===== src/rtl/gnss_search_engine.sv =====
// Acquisition search sequencer: sweeps a Doppler x code-phase grid for one SV.
// Each cell goes to an external correlator. The strongest cell is reported back.
module gnss_search_engine #(
    parameter int unsigned SV_W       = 6,
    parameter int unsigned MAG_W      = 32,
    parameter int          DOP_MIN    = -5000,
    parameter int          DOP_STEP   = 500,
    parameter int unsigned DOP_BINS   = 21,
    parameter int unsigned CODE_STEPS = 2046
) (
    input  logic              clk_i,
    input  logic              rst_i,
    input  logic              search_start_i,
    input  logic [SV_W-1:0]   search_sv_i,
    output logic              search_busy_o,
    output logic [31:0]       search_dop_o,
    output logic [31:0]       search_code_o,
    output logic [MAG_W-1:0]  search_peak_o,
    output logic              corr_start_o,
    output logic [SV_W-1:0]   corr_sv_o,
    output logic [31:0]       corr_dop_o,
    output logic [31:0]       corr_code_o,
    input  logic              corr_done_i,
    input  logic [MAG_W-1:0]  corr_mag_i
);

    localparam int unsigned DW = (DOP_BINS > 1) ? $clog2(DOP_BINS) : 1;
    localparam int unsigned CW = (CODE_STEPS > 1) ? $clog2(CODE_STEPS) : 1;
    localparam logic [DW-1:0] DOP_LAST  = DW'(DOP_BINS - 1);
    localparam logic [CW-1:0] CODE_LAST = CW'(CODE_STEPS - 1);

    typedef enum logic [1:0] {IDLE, ISSUE, WAIT, DONE} state_e;

    state_e             state_q, state_d;
    logic [SV_W-1:0]    sv_q, sv_d;
    logic [DW-1:0]      dop_idx_q, dop_idx_d;
    logic [CW-1:0]      code_idx_q, code_idx_d;
    logic [31:0]        corr_dop_q, corr_dop_d;
    logic [31:0]        corr_code_q, corr_code_d;
    logic [MAG_W-1:0]   best_mag_q, best_mag_d;
    logic [31:0]        best_dop_q, best_dop_d;
    logic [31:0]        best_code_q, best_code_d;
    logic [31:0]        res_dop_q, res_dop_d;
    logic [31:0]        res_code_q, res_code_d;
    logic [MAG_W-1:0]   res_peak_q, res_peak_d;
    logic               busy_q, busy_d;

    // Next-state logic: sweep sequencing, peak tracking and result publication.
    always_comb begin
        state_d     = state_q;
        sv_d        = sv_q;
        dop_idx_d   = dop_idx_q;
        code_idx_d  = code_idx_q;
        corr_dop_d  = corr_dop_q;
        corr_code_d = corr_code_q;
        best_mag_d  = best_mag_q;
        best_dop_d  = best_dop_q;
        best_code_d = best_code_q;
        res_dop_d   = res_dop_q;
        res_code_d  = res_code_q;
        res_peak_d  = res_peak_q;

        case (state_q)
            IDLE: begin
                if (search_start_i) begin
                    sv_d        = search_sv_i;
                    dop_idx_d   = '0;
                    code_idx_d  = '0;
                    corr_dop_d  = DOP_MIN;
                    corr_code_d = '0;
                    best_mag_d  = '0;
                    best_dop_d  = '0;
                    best_code_d = '0;
                    state_d     = ISSUE;
                end
            end
            ISSUE: state_d = WAIT;
            WAIT: begin
                if (corr_done_i) begin
                    // Strict compare: on ties the earlier cell wins.
                    if (corr_mag_i > best_mag_q) begin
                        best_mag_d  = corr_mag_i;
                        best_dop_d  = corr_dop_q;
                        best_code_d = corr_code_q;
                    end
                    if (dop_idx_q == DOP_LAST && code_idx_q == CODE_LAST) begin
                        state_d = DONE;
                    end else begin
                        state_d = ISSUE;
                        if (code_idx_q == CODE_LAST) begin
                            code_idx_d = '0;
                            dop_idx_d  = dop_idx_q + 1'b1;
                            // Running sum keeps the bin frequency without a multiplier.
                            corr_dop_d = corr_dop_q + DOP_STEP;
                        end else begin
                            code_idx_d = code_idx_q + 1'b1;
                        end
                        corr_code_d = 32'(code_idx_d);
                    end
                end
            end
            DONE: begin
                res_dop_d  = best_dop_q;
                res_code_d = best_code_q;
                res_peak_d = best_mag_q;
                state_d    = IDLE;
            end
            default: state_d = IDLE;
        endcase

        // Busy stays up one cycle past DONE so results are stable before it falls.
        busy_d = (state_d != IDLE) || (state_q == DONE);
    end

    // State and datapath registers with synchronous reset.
    always_ff @(posedge clk_i) begin
        if (rst_i) begin
            state_q     <= IDLE;
            sv_q        <= '0;
            dop_idx_q   <= '0;
            code_idx_q  <= '0;
            corr_dop_q  <= '0;
            corr_code_q <= '0;
            best_mag_q  <= '0;
            best_dop_q  <= '0;
            best_code_q <= '0;
            res_dop_q   <= '0;
            res_code_q  <= '0;
            res_peak_q  <= '0;
            busy_q      <= 1'b0;
        end else begin
            state_q     <= state_d;
            sv_q        <= sv_d;
            dop_idx_q   <= dop_idx_d;
            code_idx_q  <= code_idx_d;
            corr_dop_q  <= corr_dop_d;
            corr_code_q <= corr_code_d;
            best_mag_q  <= best_mag_d;
            best_dop_q  <= best_dop_d;
            best_code_q <= best_code_d;
            res_dop_q   <= res_dop_d;
            res_code_q  <= res_code_d;
            res_peak_q  <= res_peak_d;
            busy_q      <= busy_d;
        end
    end

    assign search_busy_o = busy_q;
    assign search_dop_o  = res_dop_q;
    assign search_code_o = res_code_q;
    assign search_peak_o = res_peak_q;
    assign corr_start_o  = (state_q == ISSUE);
    assign corr_sv_o     = sv_q;
    assign corr_dop_o    = corr_dop_q;
    assign corr_code_o   = corr_code_q;

endmodule


===== config.mk =====
export PLATFORM = ihp-sg13g2
export DESIGN_NAME = gnss_search_engine
export DESIGN_NICKNAME = d
export VERILOG_FILES = /design/src/rtl/gnss_search_engine.sv
export SDC_FILE = /design/constraint.sdc
export NUM_CORES = 1
export LEC_CHECK = 0
export ABC_AREA = 1
export BUFFER_PORTS_ARGS = -buffer_cell sg13g2_buf_2
export CAP_MARGIN = 15
export CORE_ASPECT_RATIO = 0.75
export CORE_UTILIZATION = 56
export CTS_CLUSTER_DIAMETER = 100
export CTS_CLUSTER_SIZE = 5
export DETAILED_ROUTE_END_ITERATION = 10
export PLACE_DENSITY = 0.8
export SYNTH_ARGS = -nofsm -noshare
export SYNTH_HDL_FRONTEND = slang
export SYNTH_SLANG_ARGS = --single-unit
export TNS_END_PERCENT = 20

===== constraint.sdc =====
create_clock -name clk_i -period 2.1 [get_ports clk_i]
set_clock_uncertainty 0.2 [all_clocks]
set_input_delay 0.315 -clock clk_i [delete_from_list [all_inputs] [get_ports clk_i]]
set_output_delay 0.315 -clock clk_i [all_outputs]
set_load 0.01 [all_outputs]

==> tab_implementation.tex, run 1 <==
\begin{tabular}{lr}
\hline
Metric & Value \\
\hline
\multicolumn{2}{l}{\textbf{Outcome}} \\
Outcome & finished clean \\
\multicolumn{2}{l}{\textbf{Power and ir drop}} \\
Overall power of the completed layout & 11600 uW \\
Internal power summed over all cells & 9530 uW \\
Power per cell area & 469 mW/mm2 \\
Switch share & 18.0\% \\
Peak supply drop & 7.45 mV \\
Seq pwr share & 48.0\% \\
Clk network pwr share & 43.4\% \\
Logic gate share of total power & 8.6\% \\
Switching power & 2090 uW \\
Leak Pwr & 0.677 uW \\
\multicolumn{2}{l}{\textbf{Yosys}} \\
Yosys cell types & 33 \\
Cells after Synth & 1314 \\
Top-area cell type share of the netlist area & 51.9\% \\
Synth top area cells & dfrbpq\_1, nand2\_1, a21oi\_1, o21ai\_1, nor2b\_1 \\
Top cell type by total area after synthesis & dfrbpq\_1 \\
Part of the Yosys area used for sequential elements & 51.9\% \\
Mean cell area of the mapped netlist & 14.4 um2 \\
Warnings from Yosys & 1 \\
Cell area after synthesis & 0.0190 mm2 \\
Number of synthesized register bits & 201 \\
Top\_reg\_cell synth & dfrbpq\_1 \\
\multicolumn{2}{l}{\textbf{Setup path}} \\
CP Capture Type & flip-flop \\
Arrival time at the worst endpoint & 1.92 ns \\
Startpoint Class & flip-flop \\
CP Launch Point & best\_mag\_q[16] \\
Startpoint of the worst-slack reg-to-reg timing path & best\_mag\_q[16] \\
Maximum fanout along the worst path & 8 \\
Worst setup slack for register-to-register paths & 0.17 ns \\
Type of the worst setup path & reg2reg \\
Required @ worst endpoint & 2.09 ns \\
\multicolumn{2}{l}{\textbf{Timing}} \\
Max-slew violation total from the final report & 0 \\
Hold Slack & 0.0419 ns \\
Upper clock frequency limit & 0.519 GHz \\
Final hold vios & 0 \\
Setup repair after global routing missed its margin & false \\
Worst Max-Slew Pin Slew & 0.291 ns \\
Period utilization & 91.8\% \\
Min Tclk post-route & 1.93 ns \\
Final setup fails & 0 \\
PnR worst setup slack & 0.172 ns \\
Max-slew headroom & 88.4\% \\
Pins over their fanout limit & 0 \\
\multicolumn{2}{l}{\textbf{Clock network}} \\
H-tree depth reported by CTS & 3 \\
Clock network latency to the later pin of the worst-skew pair & 0.31 ns \\
Cell at the root of the clock tree & buf\_8 \\
Number of clock sinks & 201 \\
Clock edge transition at the registers on the reported setup and hold paths & 0.02 ns \\
Buffers from clock root to sink, at most & 3 \\
CTS Buf Count & 50 \\
TritonCTS clock tree & done \\
\multicolumn{2}{l}{\textbf{Final layout}} \\
Proportion of layout cells with a drive suffix above 1 & 15.7\% \\
Non-Filler Cell Area, Final & 0.0248 mm2 \\
Core utilization of the finished layout & 75.3\% \\
Area added between synthesis and finish & 30.6\% \\
Antenna diodes & 0 \\
Number of nets at the end of the flow & 1822 \\
\multicolumn{2}{l}{\textbf{Place}} \\
Routability-driven placement congestion ratio & 0.532 \\
Placement Cell Area & 0.0222 mm2 \\
HPWL after detailed placement & 31.6 mm \\
Placement Setup Slack & -0.0109 ns \\
PortBufs & 163 \\
\multicolumn{2}{l}{\textbf{Hold path}} \\
Source of the worst hold timing path & corr\_done\_i \\
Type of the worst min-delay path & in2reg \\
\multicolumn{2}{l}{\textbf{Detailed routing}} \\
Metal3 wire len & 18.1 mm \\
Vias per std cell & 5.23 \\
Router iterations before antenna repair & 4 \\
Post-DRT Antenna Nets & 0 \\
WL Metal2 & 21.5 mm \\
Length of routed Metal4 wiring & 1.08 mm \\
\# DRC & 0 \\
Vias after detailed routing & 9347 \\
Total wire length after detailed routing & 40.7 mm \\
Average wire length per cell after detail routing & 22.8 um \\
First DRT Iteration DRCs & 504 \\
\multicolumn{2}{l}{\textbf{Global route}} \\
Total track usage & 11.1\% \\
Number of antenna violations at the first check in global routing & 0 \\
Maximum number of pins on one net before global-route repair & 9 \\
Global-route wire length before repair & 62.9 mm \\
Final global-route overflow total & 0 \\
Vias in the first global route & 9575 \\
\multicolumn{2}{l}{\textbf{Floorplanning}} \\
Number of top-level pins & 210 \\
Die ar. & 0.0481 mm2 \\
Initial standard-cell utilization of the core & 57.7\% \\
Core outline area & 0.0329 mm2 \\
Die width & 247 um \\
Standard-cell rows & 41 \\
Number of tap cells inserted & 0 \\
Die Height & 194 um \\
\multicolumn{2}{l}{\textbf{Flow run}} \\
Count of max-cap constraint violations & 0 \\
\hline
\end{tabular}
-- per-layer routing --
metal   GRT usage (%)  up-vias  share of wire [%]
Metal5              0        -                  0
Metal4         0.0374        0                2.6
Metal3           17.8      223                 44
Metal2           27.5     4121                 53
Metal1              -     5003                  -
-- path summary, 6_finish.rpt --
path / to / cells after the start
max: best_dop_q[28] / 17
min: state_q[1] / 3
max reg2reg: best_dop_q[28] / 17
min reg2reg: search_code_o[10] / 2
-- worst max-delay path, stage by stage, from the launching register on --
cell	delay, ns
dfrbpq_1	0.18
inv_1	0.07
nand2_1	0.05
and2_1	0.09
nand2_1	0.05
nor2_1	0.07
nand4_1	0.17
nor2_2	0.11
nand2_1	0.07
nand3_1	0.04
nand2_1	0.05
nand2_1	0.07
buf_8	0.10
buf_4	0.11
buf_4	0.12
nand3_1	0.16
nand2_1	0.07
nor2b_1	0.03
-- placed cells by master (no fill, tap or decap), types with 10 or more instances in the layout --
cell | Yosys | layout
o21ai_1 | 101 | 101
nor2_1 | 68 | 66
nand2_1 | 283 | 283
dfrbpq_1 | 201 | 201
buf_1 | 103 | 94
xnor2_1 | 14 | 14
a21oi_1 | 128 | 128
nand3_1 | 82 | 82
buf_2 | 2 | 178
inv_1 | 139 | 138
buf_8 | 3 | 14
tielo | 1 | 46
tiehi | 1 | 201
buf_16 | 0 | 48
nor3_1 | 21 | 21
nand2b_1 | 10 | 10
nor2b_1 | 84 | 83
-- per-stage QoR --
step                TNS, ns  instances
finish                    0       1787
global route              0       1787
CTS                       0       1787
detailed placement  -0.0191       1722
global placement          0       1722
floorplan                 0       1559
-- cells in the mapped netlist (2+ instances only) --
cell,count
xor2_1,5
nor2_2,2
and3_1,4
nor3_2,4
dfrbpq_1,201
xnor2_1,14
buf_2,2
nand4_1,7
nor4_1,3
nand3b_1,2
buf_1,103
nor2b_1,84
a21oi_2,3
inv_1,139
a21oi_1,128
buf_4,14
nand3_1,82
nand2_1,283
buf_8,3
nand2_2,8
nor2b_2,2
inv_2,4
nor2_1,68
and2_1,3
a22oi_1,9
o21ai_1,101
nor3_1,21
nand2b_1,10
-- cell families after synthesis --
group | after synthesis | synth area share, %
flip-flops | 201 | 51.9
XOR/XNOR | 19 | 1.45
buffers and inverters | 266 | 9.68
AO/OA/AOI/OAI | 241 | 11.7
AND/OR/NAND/NOR | 585 | 25.2
other | 2 | 0.0765
-- timing repair --
item	CTS	global route
hold buffers	6	0
gates resized for setup	0	9
endpoints found under the setup margin	0	40
setup buffers	0	0
hold endpoints to repair	6	0
-- power groups by stage --
stage | logic [uW] | registers (uW) | clock network, uW
after floorplan | 663 | 5610 | 0
after global placement | 938 | 5610 | 0
after detailed placement | 963 | 5620 | 0
after CTS | 985 | 5580 | 5070
after global routing | 1120 | 5600 | 5240
final | 1010 | 5580 | 5040
-- registers in the layout, summed over array words and instances, names as in the netlist --
register / cells
search_peak_o: 32
state_q: 2
search_dop_o: 30
search_code_o: 11
best_mag_q: 32
corr_dop_o: 30
search_busy_o: 1
corr_code_o: 11
dop_idx_q: 5
best_dop_q: 30
corr_sv_o: 6
best_code_q: 11
-- cell type report --
type                            count  area (um2)
Fill cell                        1460        8120
Clock buffer                       58        2410
Inverter                          144         800
Clock inverter                      1        5.44
Sequential cell                   201        9850
Multi-Input combinational cell    845        7290
Timing Repair Buffer              291        2620
Tie cell                          247        1790
Note: power is estimated with default switching activity, not from simulation.
==> inputs of run 2 (changes only) <==
CELL_PAD_IN_SITES_DETAIL_PLACEMENT = 1   (was not set)
CELL_PAD_IN_SITES_GLOBAL_PLACEMENT = 2   (was not set)
CORE_UTILIZATION = 36   (was 56)
PLACE_DENSITY = 0.81   (was 0.8)
==> run 2 against run 1 <==
Critical endpoint is now corr_dop_o[21]. Power grew 0.96%. Count of clock-buffer cells in the layout is the same. Core utilization fell by 27 points. Wire length rose by 12%.
==> tab_implementation.tex, run 2 (synthesis gave the netlist of run 1 again) <==
\begin{tabular}{lr}
\hline
Metric & Value \\
\hline
\multicolumn{2}{l}{\textbf{Outcome}} \\
Outcome & finished clean \\
\multicolumn{2}{l}{\textbf{Setup path}} \\
CP Capture Type & flip-flop \\
Worst setup slack for register-to-register paths & 0.20 ns (+0.03 ns) \\
Number of cell instances on the worst register-to-register path & 15 (-2) \\
Capture instance of the worst register-to-register path & corr\_dop\_o[21] \\
Startpoint Class & flip-flop \\
Critical Path End & corr\_dop\_o[21] \\
Maximum fanout along the worst path & 5 (-3) \\
Arrival time at the worst endpoint & 1.89 ns (-0.03 ns) \\
Startpoint of the worst-slack reg-to-reg timing path & corr\_code\_o[2] \\
Type of the worst setup path & reg2reg \\
Required @ worst endpoint & 2.09 ns (about the same) \\
CP Launch Point & corr\_code\_o[2] \\
\multicolumn{2}{l}{\textbf{Global route}} \\
Global-route wire length before repair & 70.8 mm (+13\%) \\
Number of antenna violations at the first check in global routing & 0 (unchanged) \\
Vias in the first global route & 10200 (+6.8\%) \\
Final global-route overflow total & 0 (unchanged) \\
Maximum number of pins on one net before global-route repair & 9 (unchanged) \\
Total track usage & 8.58\% (-2.5 points) \\
\multicolumn{2}{l}{\textbf{Flow run}} \\
Count of max-cap constraint violations & 0 (unchanged) \\
\multicolumn{2}{l}{\textbf{Clock network}} \\
TritonCTS clock tree & done \\
Clock edge transition at the registers on the reported setup and hold paths & 0.02 ns (about the same) \\
Buffers from clock root to sink, at most & 3 (unchanged) \\
H-tree depth reported by CTS & 3 (unchanged) \\
Clock network latency to the later pin of the worst-skew pair & 0.32 ns (about the same) \\
Number of clock sinks & 201 (unchanged) \\
Cell at the root of the clock tree & buf\_8 \\
CTS Buf Count & 50 (unchanged) \\
\multicolumn{2}{l}{\textbf{Place}} \\
HPWL after detailed placement & 36.2 mm (+15\%) \\
Placement Setup Slack & -0.0855 ns (-0.0747 ns) \\
Routability-driven placement congestion ratio & 0.487 (-8.3\%) \\
PortBufs & 163 (unchanged) \\
\multicolumn{2}{l}{\textbf{Final layout}} \\
Proportion of layout cells with a drive suffix above 1 & 16.7\% (+1.1 points) \\
Antenna diodes & 0 (unchanged) \\
Commonest non-fill, non-tap cell in the layout & nand2\_1 \\
Core utilization of the finished layout & 48.3\% (-27 points) \\
Number of filler instances in the final layout & 3681 (+150\%) \\
Area added between synthesis and finish & 32.4\% \\
Highest-count cells in the layout ignoring fill and taps & nand2\_1, dfrbpq\_1, tiehi \\
Number of nets at the end of the flow & 1841 (+1.0\%) \\
Area taken by flip-flops and latches & 0.00985 mm2 (unchanged) \\
Footprint of the multi-input gates & 0.00729 mm2 (about the same) \\
\multicolumn{2}{l}{\textbf{Timing}} \\
Min Tclk post-route & 1.90 ns (-0.0322 ns) \\
Final setup fails & 0 (unchanged) \\
Max-slew headroom & 81.6\% (-6.8 points) \\
Setup repair after global routing missed its margin & true \\
Period utilization & 90.3\% (-1.5 points) \\
Worst Max-Slew Pin Slew & 0.461 ns (+0.171 ns) \\
PnR worst setup slack & 0.204 ns (+0.0322 ns) \\
Final hold vios & 0 (unchanged) \\
Pins over their fanout limit & 0 (unchanged) \\
Hold Slack & 0.0375 ns (-0.00446 ns) \\
Upper clock frequency limit & 0.527 GHz (+1.7\%) \\
Max-slew violation total from the final report & 0 (unchanged) \\
\multicolumn{2}{l}{\textbf{Floorplanning}} \\
Number of tap cells inserted & 0 (unchanged) \\
Die width & 300 um (+21\%) \\
Number of top-level pins & 210 (unchanged) \\
Standard-cell rows & 52 (+27\%) \\
Die Height & 234 um (+20\%) \\
Initial standard-cell utilization of the core & 36.5\% (-21 points) \\
Die ar. & 0.0701 mm2 (+46\%) \\
Core outline area & 0.0520 mm2 (+58\%) \\
\multicolumn{2}{l}{\textbf{Detailed routing}} \\
Total wire length after detailed routing & 45.7 mm (+12\%) \\
Vias per std cell & 5.07 (-3.0\%) \\
\# DRC & 0 (unchanged) \\
Vias after detailed routing & 9161 (-2.0\%) \\
Router iterations before antenna repair & 4 (unchanged) \\
Average wire length per cell after detail routing & 25.3 um (+11\%) \\
First DRT Iteration DRCs & 363 (-28\%) \\
Post-DRT Antenna Nets & 0 (unchanged) \\
\multicolumn{2}{l}{\textbf{Power and ir drop}} \\
Leak Pwr & 1.66 uW (+150\%) \\
Clk network pwr share & 43.5\% (about the same) \\
Power per cell area & 467 mW/mm2 (-0.42\%) \\
Logic gate share of total power & 9.0\% (+0.4 points) \\
Switch share & 18.5\% (+0.49 points) \\
Internal power summed over all cells & 9570 uW (+0.35\%) \\
Peak supply drop & 24.3 mV (+230\%) \\
Overall power of the completed layout & 11700 uW (+0.96\%) \\
Switching power & 2170 uW (+3.7\%) \\
Seq pwr share & 47.5\% (-0.5 points) \\
\multicolumn{2}{l}{\textbf{Hold path}} \\
Source of the worst hold timing path & corr\_done\_i \\
Type of the worst min-delay path & in2reg \\
\hline
\end{tabular}
-- run 2: cell types whose count changed in the layout (fill, tap and decap cells not counted), sizes merged --
| cell | change |
|---|---|
| buf | +19 |
-- run 2: power groups by stage --
stage | registers [uW] | clock network (uW) | logic [uW]
detailed placement | 5620 | 0 | 1040
CTS | 5580 | 5160 | 1060
finish | 5580 | 5100 | 1060
global route | 5600 | 5330 | 1200
global placement | 5610 | 0 | 1020
floorplan | 5610 | 0 | 663
-- run 2: worst min path at each step --
stage	end	slack [ns]	depth (start not counted)
2_1_floorplan	search_dop_o[3]	0.07	2
3_3_place_gp	search_dop_o[3]	0.07	2
3_5_place_dp	search_dop_o[21]	0.08	2
4_1_cts	state_q[1]	0.02	3
5_1_grt	state_q[1]	0.01	3
6_report	state_q[1]	0.04	3
-- run 2: per-stage QoR --
stage,TNS [ns],cells,instance area (um2)
floorplan,0,1559,20700
global placement,-0.0284,1740,22500
detailed placement,-3.63,1740,22500
CTS,0,1805,25000
global route,-0.00403,1806,25100
finish,0,1806,25100
-- run 2: repair_timing --
| action | in CTS | in global routing |
|---|---|---|
| setup buffers | 0 | 1 |
| gates resized for setup | 0 | 14 |
| endpoints found under the hold margin | 6 | 0 |
| hold buffers | 6 | 0 |
| setup endpoints to repair | 0 | 74 |
-- run 2: layout make-up --
type                            count  area share [%]
Clock buffer                       58            9.61
Clock inverter                      1          0.0217
Inverter                          144            3.17
Multi-Input combinational cell    845            29.0
Sequential cell                   201            39.2
Tie cell                          247            7.14
Timing Repair Buffer              310            11.8
-- run 2: worst max-delay path, stage by stage, from the launching register on --
cell and delay [ns]:
dfrbpq_1 0.23, nand2_2 0.11, nor3_2 0.08, nor2b_2 0.16
nor2_2 0.08, inv_2 0.04, nand2_2 0.06, nor2b_2 0.14
inv_2 0.06, nor3_2 0.15, nand2_2 0.12, nor2_2 0.11
nand2_2 0.07, nand2b_2 0.04, nand2_2 0.05, a21oi_2 0.06
-- run 2: metal layers --
layer   up-vias  GRT usage (%)  routed length, um
Metal1     5040              -                  -
Metal2     4058           19.8              23500
Metal3       63           14.9              21800
Metal4        0              0                373
Metal5        -              0                  0
